--- config.mk ---
export PLATFORM = ihp-sg13g2
export DESIGN_NAME = mem_access_unit
export DESIGN_NICKNAME = d
export VERILOG_FILES = /design/src/rtl/mem_pkg.sv /design/src/rtl/mem_access_unit_load_extend.sv /design/src/rtl/mem_access_unit.sv
export SDC_FILE = /design/constraint.sdc
export NUM_CORES = 1
export LEC_CHECK = 0
export BUFFER_PORTS_ARGS = -buffer_cell sg13g2_buf_2
export CAP_MARGIN = 40
export CORE_ASPECT_RATIO = 1.5
export CORE_MARGIN = 25
export CORE_UTILIZATION = 50
export CTS_BUF_LIST = sg13g2_buf_2
export DETAILED_ROUTE_END_ITERATION = 8
export GPL_TIMING_DRIVEN = 0
export PLACE_DENSITY = 0.81
export SLEW_MARGIN = 20
export SYNTH_ARGS = -nofsm -noshare
export SYNTH_HDL_FRONTEND = slang
export SYNTH_SLANG_ARGS = --single-unit
export TNS_END_PERCENT = 5
--- constraint.sdc ---
create_clock -name clk_i -period 2 [get_ports clk_i]
set_clock_uncertainty 0.2 [all_clocks]
set_input_delay 0.1 -clock clk_i [delete_from_list [all_inputs] [get_ports clk_i]]
set_output_delay 0.1 -clock clk_i [all_outputs]
set_load 0.02 [all_outputs]
--- src/rtl/mem_pkg.sv ---
// Shared types and constants for the MEM-stage data-memory access unit.
// Used by mem_access_unit and, with MEM_SUBWORD_EN, load_extend.
package mem_pkg;

    typedef enum logic [1:0] {
        IDLE = 2'd0,
        WAIT = 2'd1,
        DONE = 2'd2
    } state_e;

    localparam logic [2:0] F3_LB  = 3'b000;
    localparam logic [2:0] F3_LH  = 3'b001;
    localparam logic [2:0] F3_LW  = 3'b010;
    localparam logic [2:0] F3_LBU = 3'b100;
    localparam logic [2:0] F3_LHU = 3'b101;
    localparam logic [2:0] F3_SB  = 3'b000;
    localparam logic [2:0] F3_SH  = 3'b001;
    localparam logic [2:0] F3_SW  = 3'b010;

    localparam logic [3:0] BE_NONE = 4'b0000;
    localparam logic [3:0] BE_BYTE = 4'b0001;
    localparam logic [3:0] BE_HALF = 4'b0011;
    localparam logic [3:0] BE_WORD = 4'b1111;

endpackage

--- src/rtl/mem_access_unit_load_extend.sv ---
// Load lane select and sign/zero extension; only built with MEM_SUBWORD_EN.
// off_i is the already-aligned lane offset captured at launch.
`ifdef MEM_SUBWORD_EN
module load_extend
    import mem_pkg::*;
(
    input  logic [31:0] rdata_i,
    input  logic [1:0]  off_i,
    input  logic [2:0]  funct3_i,
    output logic [31:0] data_o
);

    logic [7:0]  byte_sel;
    logic [15:0] half_sel;

    always_comb begin
        unique case (off_i)
            2'd0:    byte_sel = rdata_i[7:0];
            2'd1:    byte_sel = rdata_i[15:8];
            2'd2:    byte_sel = rdata_i[23:16];
            default: byte_sel = rdata_i[31:24];
        endcase
        half_sel = off_i[1] ? rdata_i[31:16] : rdata_i[15:0];
        unique case (funct3_i)
            F3_LB:   data_o = {{24{byte_sel[7]}}, byte_sel};
            F3_LBU:  data_o = {24'd0, byte_sel};
            F3_LH:   data_o = {{16{half_sel[15]}}, half_sel};
            F3_LHU:  data_o = {16'd0, half_sel};
            default: data_o = rdata_i;
        endcase
    end

endmodule
`endif

--- src/rtl/mem_access_unit.sv ---
// MEM-stage data-memory access controller: req/ack launch, pipeline stall, load result.
// Define MEM_SUBWORD_EN for byte/halfword loads and stores (funct3 honoured).
module mem_access_unit
    import mem_pkg::*;
#(
    parameter int ADDR_WIDTH = 32,
    parameter int DATA_WIDTH = 32,
    parameter int CNT_WIDTH  = 32
) (
    input  logic                  clk_i,
    input  logic                  rst_n_i,
    input  logic                  MemRead_i,
    input  logic                  MemWrite_i,
    input  logic [2:0]            funct3_i,
    input  logic [ADDR_WIDTH-1:0] ALUresult_i,
    input  logic [DATA_WIDTH-1:0] MemWdata_i,
    output logic                  MemStall_o,
    output logic [DATA_WIDTH-1:0] Readdata_o,
    output logic                  mem_req_o,
    output logic                  mem_we_o,
    output logic [ADDR_WIDTH-1:0] mem_addr_o,
    output logic [DATA_WIDTH-1:0] mem_wdata_o,
    output logic [3:0]            mem_be_o,
    input  logic                  mem_ack_i,
    input  logic [DATA_WIDTH-1:0] mem_rdata_i,
    output logic [CNT_WIDTH-1:0]  stall_cnt_o
);

    state_e                state_q, state_d;
    logic                  access, launch, ack;
    logic [ADDR_WIDTH-1:0] addr_d, addr_q;
    logic [DATA_WIDTH-1:0] wdata_d, wdata_q;
    logic [DATA_WIDTH-1:0] rdata_q, load_val;
    logic [3:0]            be_d, be_q;
    logic                  we_q;
    logic [CNT_WIDTH-1:0]  cnt_q;

    assign access = MemRead_i | MemWrite_i;
    assign addr_d = {ALUresult_i[ADDR_WIDTH-1:2], 2'b00};

`ifdef MEM_SUBWORD_EN
    logic [1:0] off_d, off_q;
    logic [2:0] funct3_q;

    // Misaligned halfword/word accesses collapse onto their aligned lane.
    always_comb begin
        off_d   = 2'b00;
        be_d    = BE_WORD;
        wdata_d = MemWdata_i;
        if (MemWrite_i) begin
            unique case (funct3_i)
                F3_SB: begin
                    off_d   = ALUresult_i[1:0];
                    be_d    = BE_BYTE << off_d;
                    wdata_d = {4{MemWdata_i[7:0]}};
                end
                F3_SH: begin
                    off_d   = {ALUresult_i[1], 1'b0};
                    be_d    = BE_HALF << off_d;
                    wdata_d = {2{MemWdata_i[15:0]}};
                end
                default: ;
            endcase
        end else begin
            unique case (funct3_i)
                F3_LB, F3_LBU: off_d = ALUresult_i[1:0];
                F3_LH, F3_LHU: off_d = {ALUresult_i[1], 1'b0};
                default: ;
            endcase
        end
    end

    always_ff @(posedge clk_i or negedge rst_n_i) begin
        if (!rst_n_i) begin
            off_q    <= 2'b00;
            funct3_q <= 3'b000;
        end else if (launch) begin
            off_q    <= off_d;
            funct3_q <= funct3_i;
        end
    end

    load_extend u_load_extend (
        .rdata_i  (mem_rdata_i),
        .off_i    (off_q),
        .funct3_i (funct3_q),
        .data_o   (load_val)
    );
`else
    logic unused_sub;
    assign unused_sub = ^{funct3_i, ALUresult_i[1:0]};
    assign be_d       = BE_WORD;
    assign wdata_d    = MemWdata_i;
    assign load_val   = mem_rdata_i;
`endif

    always_ff @(posedge clk_i or negedge rst_n_i) begin
        if (!rst_n_i) state_q <= IDLE;
        else          state_q <= state_d;
    end

    // DONE always returns to IDLE so the still-visible instruction is not relaunched.
    always_comb begin
        state_d = state_q;
        unique case (state_q)
            IDLE:    if (access) state_d = WAIT;
            WAIT:    if (mem_ack_i) state_d = DONE;
            DONE:    state_d = IDLE;
            default: state_d = IDLE;
        endcase
    end

    always_comb begin
        MemStall_o = 1'b0;
        mem_req_o  = 1'b0;
        launch     = 1'b0;
        ack        = 1'b0;
        unique case (state_q)
            IDLE: begin
                MemStall_o = access;
                launch     = access;
            end
            WAIT: begin
                MemStall_o = 1'b1;
                mem_req_o  = 1'b1;
                ack        = mem_ack_i;
            end
            default: ;
        endcase
        MemStall_o = MemStall_o & rst_n_i;
    end

    always_ff @(posedge clk_i or negedge rst_n_i) begin
        if (!rst_n_i) begin
            addr_q  <= '0;
            wdata_q <= '0;
            be_q    <= BE_NONE;
            we_q    <= 1'b0;
            rdata_q <= '0;
            cnt_q   <= '0;
        end else begin
            if (launch) begin
                addr_q  <= addr_d;
                wdata_q <= wdata_d;
                be_q    <= be_d;
                we_q    <= MemWrite_i;
            end
            if (ack && !we_q) rdata_q <= load_val;
            if (MemStall_o && !(&cnt_q)) cnt_q <= cnt_q + CNT_WIDTH'(1);
        end
    end

    assign mem_we_o    = we_q;
    assign mem_addr_o  = addr_q;
    assign mem_wdata_o = wdata_q;
    assign mem_be_o    = be_q;
    assign Readdata_o  = rdata_q;
    assign stall_cnt_o = cnt_q;

endmodule

---- After elaboration in Yosys (flattened, before gate mapping) ----
Cells that the tools add are included.
word-level totals
  bits of input ports ..................... 104
  output and inout bits ................... 135
  word-level logic and storage cells ...... 27
  register bits after elaboration ......... 130
operators by class
  bitwise logic cells ..................... 2
  reductions and logical operators ........ 7
  $add $sub $neg .......................... 1
  eq/ne operators ......................... 3
  mux-type cells .......................... 7
operators with widths
  kind                                                  count
  adder 32 x 1 -> 32 bit (second input constant)        1
  AND reduction 32 bit                                  1
  2-to-1 mux 2 bit                                      2
  != test 2 bit (second input constant)                 2
  case mux 2 bit (2 select lines)                       1
  2-to-1 mux 1 bit                                      3
  equality test 2 x 1 -> 1 bit (second input constant)  1
  logical AND 1 bit                                     2
  zero test 1 bit                                       2
  zero test 2 bit                                       1
  case mux 1 bit (2 select lines)                       1
  AND reduction 2 bit                                   1
  AND 1 bit                                             1
  bitwise OR 1 bit                                      1

---- Logic depth before layout (Yosys ltp) ----
Gate-level depths: netlist of run 1.
  word-level depth ........................ 4
  depth in mapped cells ................... 7
  gate-level depth less buffers ........... 6

---- Worst setup path before layout of run 1 ----
Ideal clock, no wire load.
  path type ............................... flip-flop to flip-flop
  from .................................... register cnt_q[0], in the netlist stall_cnt_o[0]
  to ...................................... register cnt_q[22], in the netlist stall_cnt_o[22]
  data arrival time ....................... 1.372 ns
  path buffers ............................ 1
  slack ................................... 0.306 ns
  data required time ...................... 1.678 ns
  stages on the path, launching flop included .. 7
  clock period less this slack ............ 1.694 ns
  library setup time ...................... 0.122 ns
  cell sequence ........................... dfrbpq_1 -> and4_2 -> nand4_1 -> or2_2 -> buf_2 -> nor4_1 -> mux2_1
on the way
  longest elaborated chain between the ends .. 3
  elaborated cells between the ends (all ways) .. 4
  classes of those cells .................. add/sub: 1; reduce/logical: 3
ends and longest elaborated chain
  item                                                            line                    RTL
  start: declaration                                              mem_access_unit.sv:36   logic [CNT_WIDTH-1:0] cnt_q;
  start signal: assignment                                        mem_access_unit.sv:149  if (MemStall_o && !(&cnt_q)) cnt_q <= cnt_q + CNT_WIDTH'(1);
  branches (longest 3 deep; another with adder 32 x 1 -> 32 bit)  n/a
Parallel ways; which one is timed is not known.
A chain may end at the register's enable or synchronous reset.

---- Worst setup path after layout of run 1 ----
  from .................................... input port rst_n_i
  to ...................................... register cnt_q[9], in the netlist stall_cnt_o[9]
on the way
  longest elaborated chain between the ends .. 2
ends and longest elaborated chain
  item                line                    RTL
  start: declaration  mem_access_unit.sv:11   input logic rst_n_i,
  AND 1 bit           mem_access_unit.sv:130  MemStall_o = MemStall_o & rst_n_i;
  logical AND 1 bit   mem_access_unit.sv:149
No other way between the ends.

==> metrics.cfg, run 1 <==
[grt]
grt_max_degree = 17
grt_pass1_wl_um = 40720
grt-ovfl-total = 0
grt_pass1_vias = 4952
antenna_found_initial = 0
gr-usage-all-layers_pct = 10.67

[drt]
avgViaCountPerCell = 6.060
drtIter0Drc = 299
drc = 0
first_pass_iters = 4
num_vias = 4975
wire_per_inst_um = 37.12
drtAntennaViolNets = 0
drt-total-wl_um = 30480

[finish]
multi_input_area_um2 = 2981
layout-drive-gt1-share_pct = 35.08
final_nets = 925
stdcell_count = 821
fillers = 652
syn2layout_area_growth_pct = 51.73
register_area_um2 = 6369
antenna_cells = 0

[placement]
dpl.cell_count = 640
gp_congestion = 0.6108
portBuffers = 231
pre_cts_ws_ns = -0.06315
place_hpwl_um = 18880

[job]
max_cap_violations = 0

[logic_synthesis]
yosys.cell_types.count = 29
ys_top_cells_by_area = dfrbpq_1, mux2_1, xnor2_1, buf_1, xor2_1
syn_avg_cell_area_um2 = 25.70
synth_warnings = 1
yosysSeqAreaShare_pct = 66.60
synth_seq_cells = 130
yosys.area.top_type = dfrbpq_1
syn_inst = 372
synth_top_area_share_pct = 66.60
syn_area_um2 = 9562

[worst_hold_path]
hold_class = in2reg

[sta]
hold_slack_ns = 0.02084
slew_headroom_pct = 87.86
worst_slack_ns = 0.1308
setup_viol = 0
tightest_slew_ns = 0.3044
drv_fanout = 1
fmax_mhz = 535.0
grt_setup_unrepaired = no
finalCriticalPeriod_ns = 1.869
maxSlewViolCount = 0
hold_violations = 0
period_share_pct = 93.46

[critical_path]
crit_family = buffers and inverters
cp_common_cell = buf_1
crit_type = in2reg
cp.required_ns = 2.10
arrival_ns = 1.97
crit_fanout = 8
slowest_stage = dlygate4sd3_1
critical_path_buf_inv_count = 7
crit_chain = dlygate4sd3_1 > buf_2 > buf_1 > buf_2 > nor2b_1 > nand2b_1 > buf_1 > buf_1 > inv_1 > nand3_1 > nor4_1 > xor2_1
end_kind = flip-flop
cp-start-kind = input pin
max_stage_delay_ns = 0.35

[cts]
cts.sinks = 130
clk_latency_ns = 0.42
cts_made_buffers = 49
htree_levels = 5
clockBufferDepth = 3
tritoncts = built
cts_root_buffer = buf_2
path_clk_slew_ns = 0.07

[die]
die_x_um = 162.9
pin_count = 239
coreArea_um2 = 18680
die_h_um = 219.4
placementRows = 44
dieArea_um2 = 35740
tap_cells = 0
initial_utilization_pct = 51.18

[power]
power_density_nw_per_um2 = 667.6
p_leak_nw = 409.4
irDropWorstVdd_uv = 6018

[run_status]
failed_checks = max-fanout violations
outcome = finished with violations

==> worst min-delay path, delay by kind of cell <==
| family | cells | cell delay [ns] |
|---|---|---|
| buffers and inverters | 2 | 0.43 |
| muxes | 1 | 0.09 |
==> metal layers <==
metal,GRT usage [%],vias to the layer above,wire length [um]
Metal4,0.9816,0,1834
Metal5,0,-,0
Metal1,-,2299,-
Metal2,28.10,2446,16770
Metal3,15.10,230,11870
==> state kept, by name, indices dropped and copies added (netlist names) <==
| register | cells |
|---|---|
| stall_cnt_o | 32 |
| mem_wdata_o | 32 |
| mem_addr_o | 30 |
| state_q | 2 |
| Readdata_o | 32 |
| mem_be_o | 1 |
| mem_we_o | 1 |
==> cell usage after synthesis, drive strengths merged <==
cell type,n
nand2b,2
nand4,6
dfrbpq,130
xor2,7
nand2,10
and3,6
nand3b,2
mux2,100
nor2b,3
xnor2,11
and4,3
nor2,7
a21oi,7
nor3,11
tielo,1
and2,4
or2,3
buf,19
a22oi,1
or4,2
nor4,7
o21ai,7
nand3,11
inv,12
==> layout make-up <==
cell class	count	share of cell area, %
clock buffers	49	3.064
flip-flops and latches	130	43.90
plain buffers	19	0.9630
multi-input cells	210	20.55
clock inverters	2	0.07504
inverters	12	0.4502
repair buffers	397	30.90
tie cells	2	0.1001
==> logic make-up after synthesis <==
logic type | share of synthesized area [%]
and+or+nand+nor | 8.008
buffers and inverters | 2.144
other | 0.07590
AOI/OAI and AO/OA | 1.442
muxes | 18.99
DFF | 66.60
xor gates and xnor gates | 2.732
==> report_power, final <==
part / internal (mW) / switching (mW)
logic: 1.54 / 1.58
registers: 4.93 / 0.462
clock network: 0.484 / 0.684
total: 6.95 / 2.73
==> stage by stage <==
stage	area (um^2)	total power [mW]	TNS (ns)	utilization, %
6_report	14510	9.685	0	77.66
4_1_cts	14060	9.414	0	75.28
2_1_floorplan	9569	6.888	0	-
5_1_grt	14510	10.02	0	77.66
3_3_place_gp	11660	8.071	-26.33	62.44
3_5_place_dp	11930	8.191	-0.1649	63.84
==> layout by cell type, fill, tap and decap left out <==
cell type / synthesis / final
nor2b_1: 3 / 3
buf_1: 18 / 52
a21oi_1: 7 / 7
nor4_1: 7 / 7
nand4_1: 6 / 6
and4_2: 1 / 1
mux2_1: 99 / 99
and2_1: 4 / 4
nand2b_1: 2 / 2
nor3_2: 2 / 2
mux2_2: 1 / 1
dlygate4sd3_1: 0 / 130
and4_1: 2 / 2
dfrbpq_1: 130 / 130
o21ai_1: 7 / 7
tielo: 1 / 2
nor2_1: 7 / 7
buf_2: 1 / 283
or4_1: 2 / 2
nand2_1: 10 / 10
or2_2: 1 / 1
nor3_1: 9 / 9
xnor2_1: 11 / 11
and3_1: 6 / 6
a22oi_1: 1 / 1
nand3_1: 11 / 11
inv_1: 12 / 14
or2_1: 2 / 2
xor2_1: 7 / 7
nand3b_1: 2 / 2
==> final timing paths <==
kind	from	end	slack (ns)	depth (start not counted)
max	rst_n_i	stall_cnt_o[9]	0.13	12
min	ALUresult_i[9]	mem_addr_o[9]	0.02	3
max reg2reg	stall_cnt_o[0]	stall_cnt_o[22]	0.16	6
min reg2reg	stall_cnt_o[9]	stall_cnt_o[9]	0.10	1
max in group asynchronous	rst_n_i	mem_addr_o[3]	0.76	5
min in group asynchronous	rst_n_i	stall_cnt_o[5]	0.19	3
==> what timing repair did <==
action                     CTS  global route
setup endpoints to repair    0             7
hold buffers               103            27
setup buffers                0             0
gates resized for setup      0             2
hold endpoints to repair   102            27
Power figures use the tool's default switching activity.
==> run 2, diff against run 1 <==
ABC_AREA = 1   (was not set)
PLACE_DENSITY = 0.8   (was 0.81)
==> run 2 against run 1 <==
Net effect:
- the flow finishes with violations (max-fanout violations, negative setup slack)
- total power rose by 0.93%
- critical path depth rose by 7
- clock-buffer cell count did not move
- routed wire length rose by 9.1%
- first-iteration DRC count rose by 41%
- via count rose by 14%
- final cell count rose by 16%
- critical endpoint is now stall_cnt_o[7]
==> metrics.cfg, run 2 <==
[run_status]
outcome = finished with violations
failed_checks = max-fanout violations, negative setup slack

[cts]
clk_latency_ns = 0.44  ; +0.02 ns
cts.sinks = 130  ; unchanged
clockBufferDepth = 3  ; unchanged
tritoncts = built
path_clk_slew_ns = 0.06  ; about the same
cts_root_buffer = buf_2
cts_made_buffers = 49  ; unchanged
htree_levels = 5  ; unchanged

[logic_synthesis]
synthFlopType = dfrbpq_1
ys_top_cells_by_area = dfrbpq_1, mux2_1, xnor2_1, nand2_1, inv_1
yosysSeqAreaShare_pct = 65.40  ; -1.2 points
syn_area_um2 = 9738  ; +1.8%
syn_inst = 408  ; +9.7%
yosys.cell_types.count = 26  ; -10%
synth_top_area_share_pct = 65.40  ; -1.2 points
synth_seq_cells = 130  ; unchanged
yosysMostFrequentCell = dfrbpq_1
yosys.area.top_type = dfrbpq_1
yosys-top-cells-count = dfrbpq_1, mux2_1, inv_1, nand2_1
syn_avg_cell_area_um2 = 23.87  ; -7.1%
synth_warnings = 1  ; unchanged

[sta]
fin_tns_setup_ns = -14.20  ; -14.20 ns
finalCriticalPeriod_ns = 2.490  ; +0.6211 ns
hold_violations = 0  ; unchanged
setup_viol = 32  ; +32
drv_fanout = 1  ; unchanged
worst_slack_ns = -0.4903  ; -0.6211 ns
maxSlewViolCount = 0  ; unchanged
tightest_slew_ns = 0.3043  ; -0.0001202 ns
period_share_pct = 124.5  ; +31 points
slew_headroom_pct = 87.86  ; about the same
grt_setup_unrepaired = yes
fmax_mhz = 401.6  ; -25%

[placement]
portBuffers = 231  ; unchanged
place_hpwl_um = 20090  ; +6.4%
dpl.cell_count = 677  ; +5.8%
gp_congestion = 0.6107  ; about the same

[die]
dieArea_um2 = 36220  ; +1.3%
tap_cells = 0  ; unchanged
initial_utilization_pct = 51.69  ; +0.50 points
die_h_um = 220.9  ; +0.71%
die_x_um = 163.9  ; +0.64%
placementRows = 44  ; unchanged
pin_count = 239  ; unchanged
coreArea_um2 = 18840  ; +0.85%

[critical_path]
cp.required_ns = 2.11  ; about the same
reg2reg_depth = 19  ; +13
end_kind = flip-flop
cp-start-kind = flip-flop
arrival_ns = 2.60  ; +0.63 ns
crit_fanout = 5  ; -3
crit_type = reg2reg

[power]
irDropWorstVdd_uv = 8831  ; +47%
power_density_nw_per_um2 = 630.2  ; -5.6%
p_leak_nw = 382.2  ; -6.6%

[finish]
syn2layout_area_growth_pct = 59.29
antenna_cells = 0  ; unchanged
fillers = 549  ; -16%
register_area_um2 = 6374  ; about the same
final_nets = 1053  ; +14%
multi_input_area_um2 = 3057  ; +2.6%
layout-drive-gt1-share_pct = 34.56  ; -0.52 points
stdcell_count = 949  ; +16%
final_common_cell = buf_2
layout_common_cells = buf_2, buf_1, dfrbpq_1, dlygate4sd3_1, mux2_1

[drt]
first_pass_iters = 5  ; +1
drtIter0Drc = 422  ; +41%
drc = 0  ; unchanged
drtAntennaViolNets = 0  ; unchanged
num_vias = 5658  ; +14%
avgViaCountPerCell = 5.962  ; -1.6%
drt-total-wl_um = 33260  ; +9.1%
wire_per_inst_um = 35.05  ; -5.6%

[grt]
gr-usage-all-layers_pct = 11.67  ; +1.0 points
grt-ovfl-total = 0  ; unchanged
grt_pass1_vias = 5545  ; +12%
grt_max_degree = 17  ; unchanged
antenna_found_initial = 0  ; unchanged
grt_pass1_wl_um = 45320  ; +11%

[worst_hold_path]
hold_depth = 3  ; unchanged
hold_class = in2reg

[job]
max_cap_violations = 0  ; unchanged

## run 2: per-stage QoR
stage | utilization [%] | power [mW] | setup WS [ns] | hold WS (ns) | area (um^2)
floorplan | - | 6.836 | -0.2974 | -0.01796 | 9745
global placement | 62.85 | 8.017 | -0.8586 | 0.05131 | 11840
finish | 82.33 | 9.775 | -0.4903 | 0.03366 | 15510
global route | 82.33 | 10.15 | -0.6268 | -0.01473 | 15510
detailed placement | 64.27 | 8.147 | -1.087 | 0.06390 | 12110
CTS | 80.01 | 9.519 | -0.3243 | 0.001916 | 15070
## run 2: kinds of logic after synthesis
| kind of cell | synth area share (%) |
|---|---|
| AO/OA/AOI/OAI | 3.054 |
| other | 0.07453 |
| multiplexers | 17.70 |
| XOR/XNOR | 2.087 |
| AND/OR/NAND/NOR | 7.956 |
| buffers and inverters | 3.727 |
| flip-flops | 65.40 |
## run 2: timing repair
action / CTS / global route
pin swaps: 14 / 14
endpoints found under the setup margin: 32 / 33
setup buffers: 112 / 8
resized for setup: 27 / 12
hold buffers: 100 / 27
endpoints found under the hold margin: 102 / 28
## run 2: critical path: stages (launching register included)
cell,delay [ns]
dfrbpq_2,0.20
nand2_2,0.06
nor3_2,0.11
nand4_1,0.16
buf_2,0.13
nor3_2,0.07
buf_1,0.08
nand4_1,0.15
nor3_2,0.16
nand2_2,0.09
nor2b_2,0.08
buf_1,0.09
nand2_2,0.06
nor3_2,0.10
buf_1,0.13
nand2_2,0.07
nor2_2,0.15
buf_1,0.12
nor3_2,0.05
xnor2_1,0.10
## run 2: worst paths after layout
kind	to	slack, ns	from
max	stall_cnt_o[7]	-0.49	stall_cnt_o[1]
min	mem_addr_o[30]	0.03	ALUresult_i[30]
max reg2reg	stall_cnt_o[7]	-0.49	stall_cnt_o[1]
min reg2reg	stall_cnt_o[12]	0.10	stall_cnt_o[12]
max in group asynchronous	stall_cnt_o[23]	0.54	rst_n_i
min in group asynchronous	mem_addr_o[20]	0.39	rst_n_i
## run 2: layer usage
| layer | GRT usage (%) | routed length [um] | up-vias |
|---|---|---|---|
| Metal4 | 1.337 | 2552 | 12 |
| Metal5 | 0 | 42 | - |
| Metal3 | 15.79 | 12800 | 363 |
| Metal2 | 31.40 | 17870 | 2716 |
| Metal1 | - | - | 2567 |
## run 2: report_power, final
part / total [mW] / switching [mW] / internal [mW]
clock network: 1.17 / 0.690 / 0.484
registers: 5.27 / 0.406 / 4.86
logic: 3.33 / 1.69 / 1.64
total: 9.78 / 2.79 / 6.99
## run 2: area by class of cell
cell class              count  area share (%)
clock buffers              49           2.866
plain buffers              21           1.252
inverters                  31           1.123
flip-flops and latches    130           41.09
tie cells                   2         0.09358
multi-input cells         225           19.71
clock inverters             2         0.07018
repair buffers            489           33.79
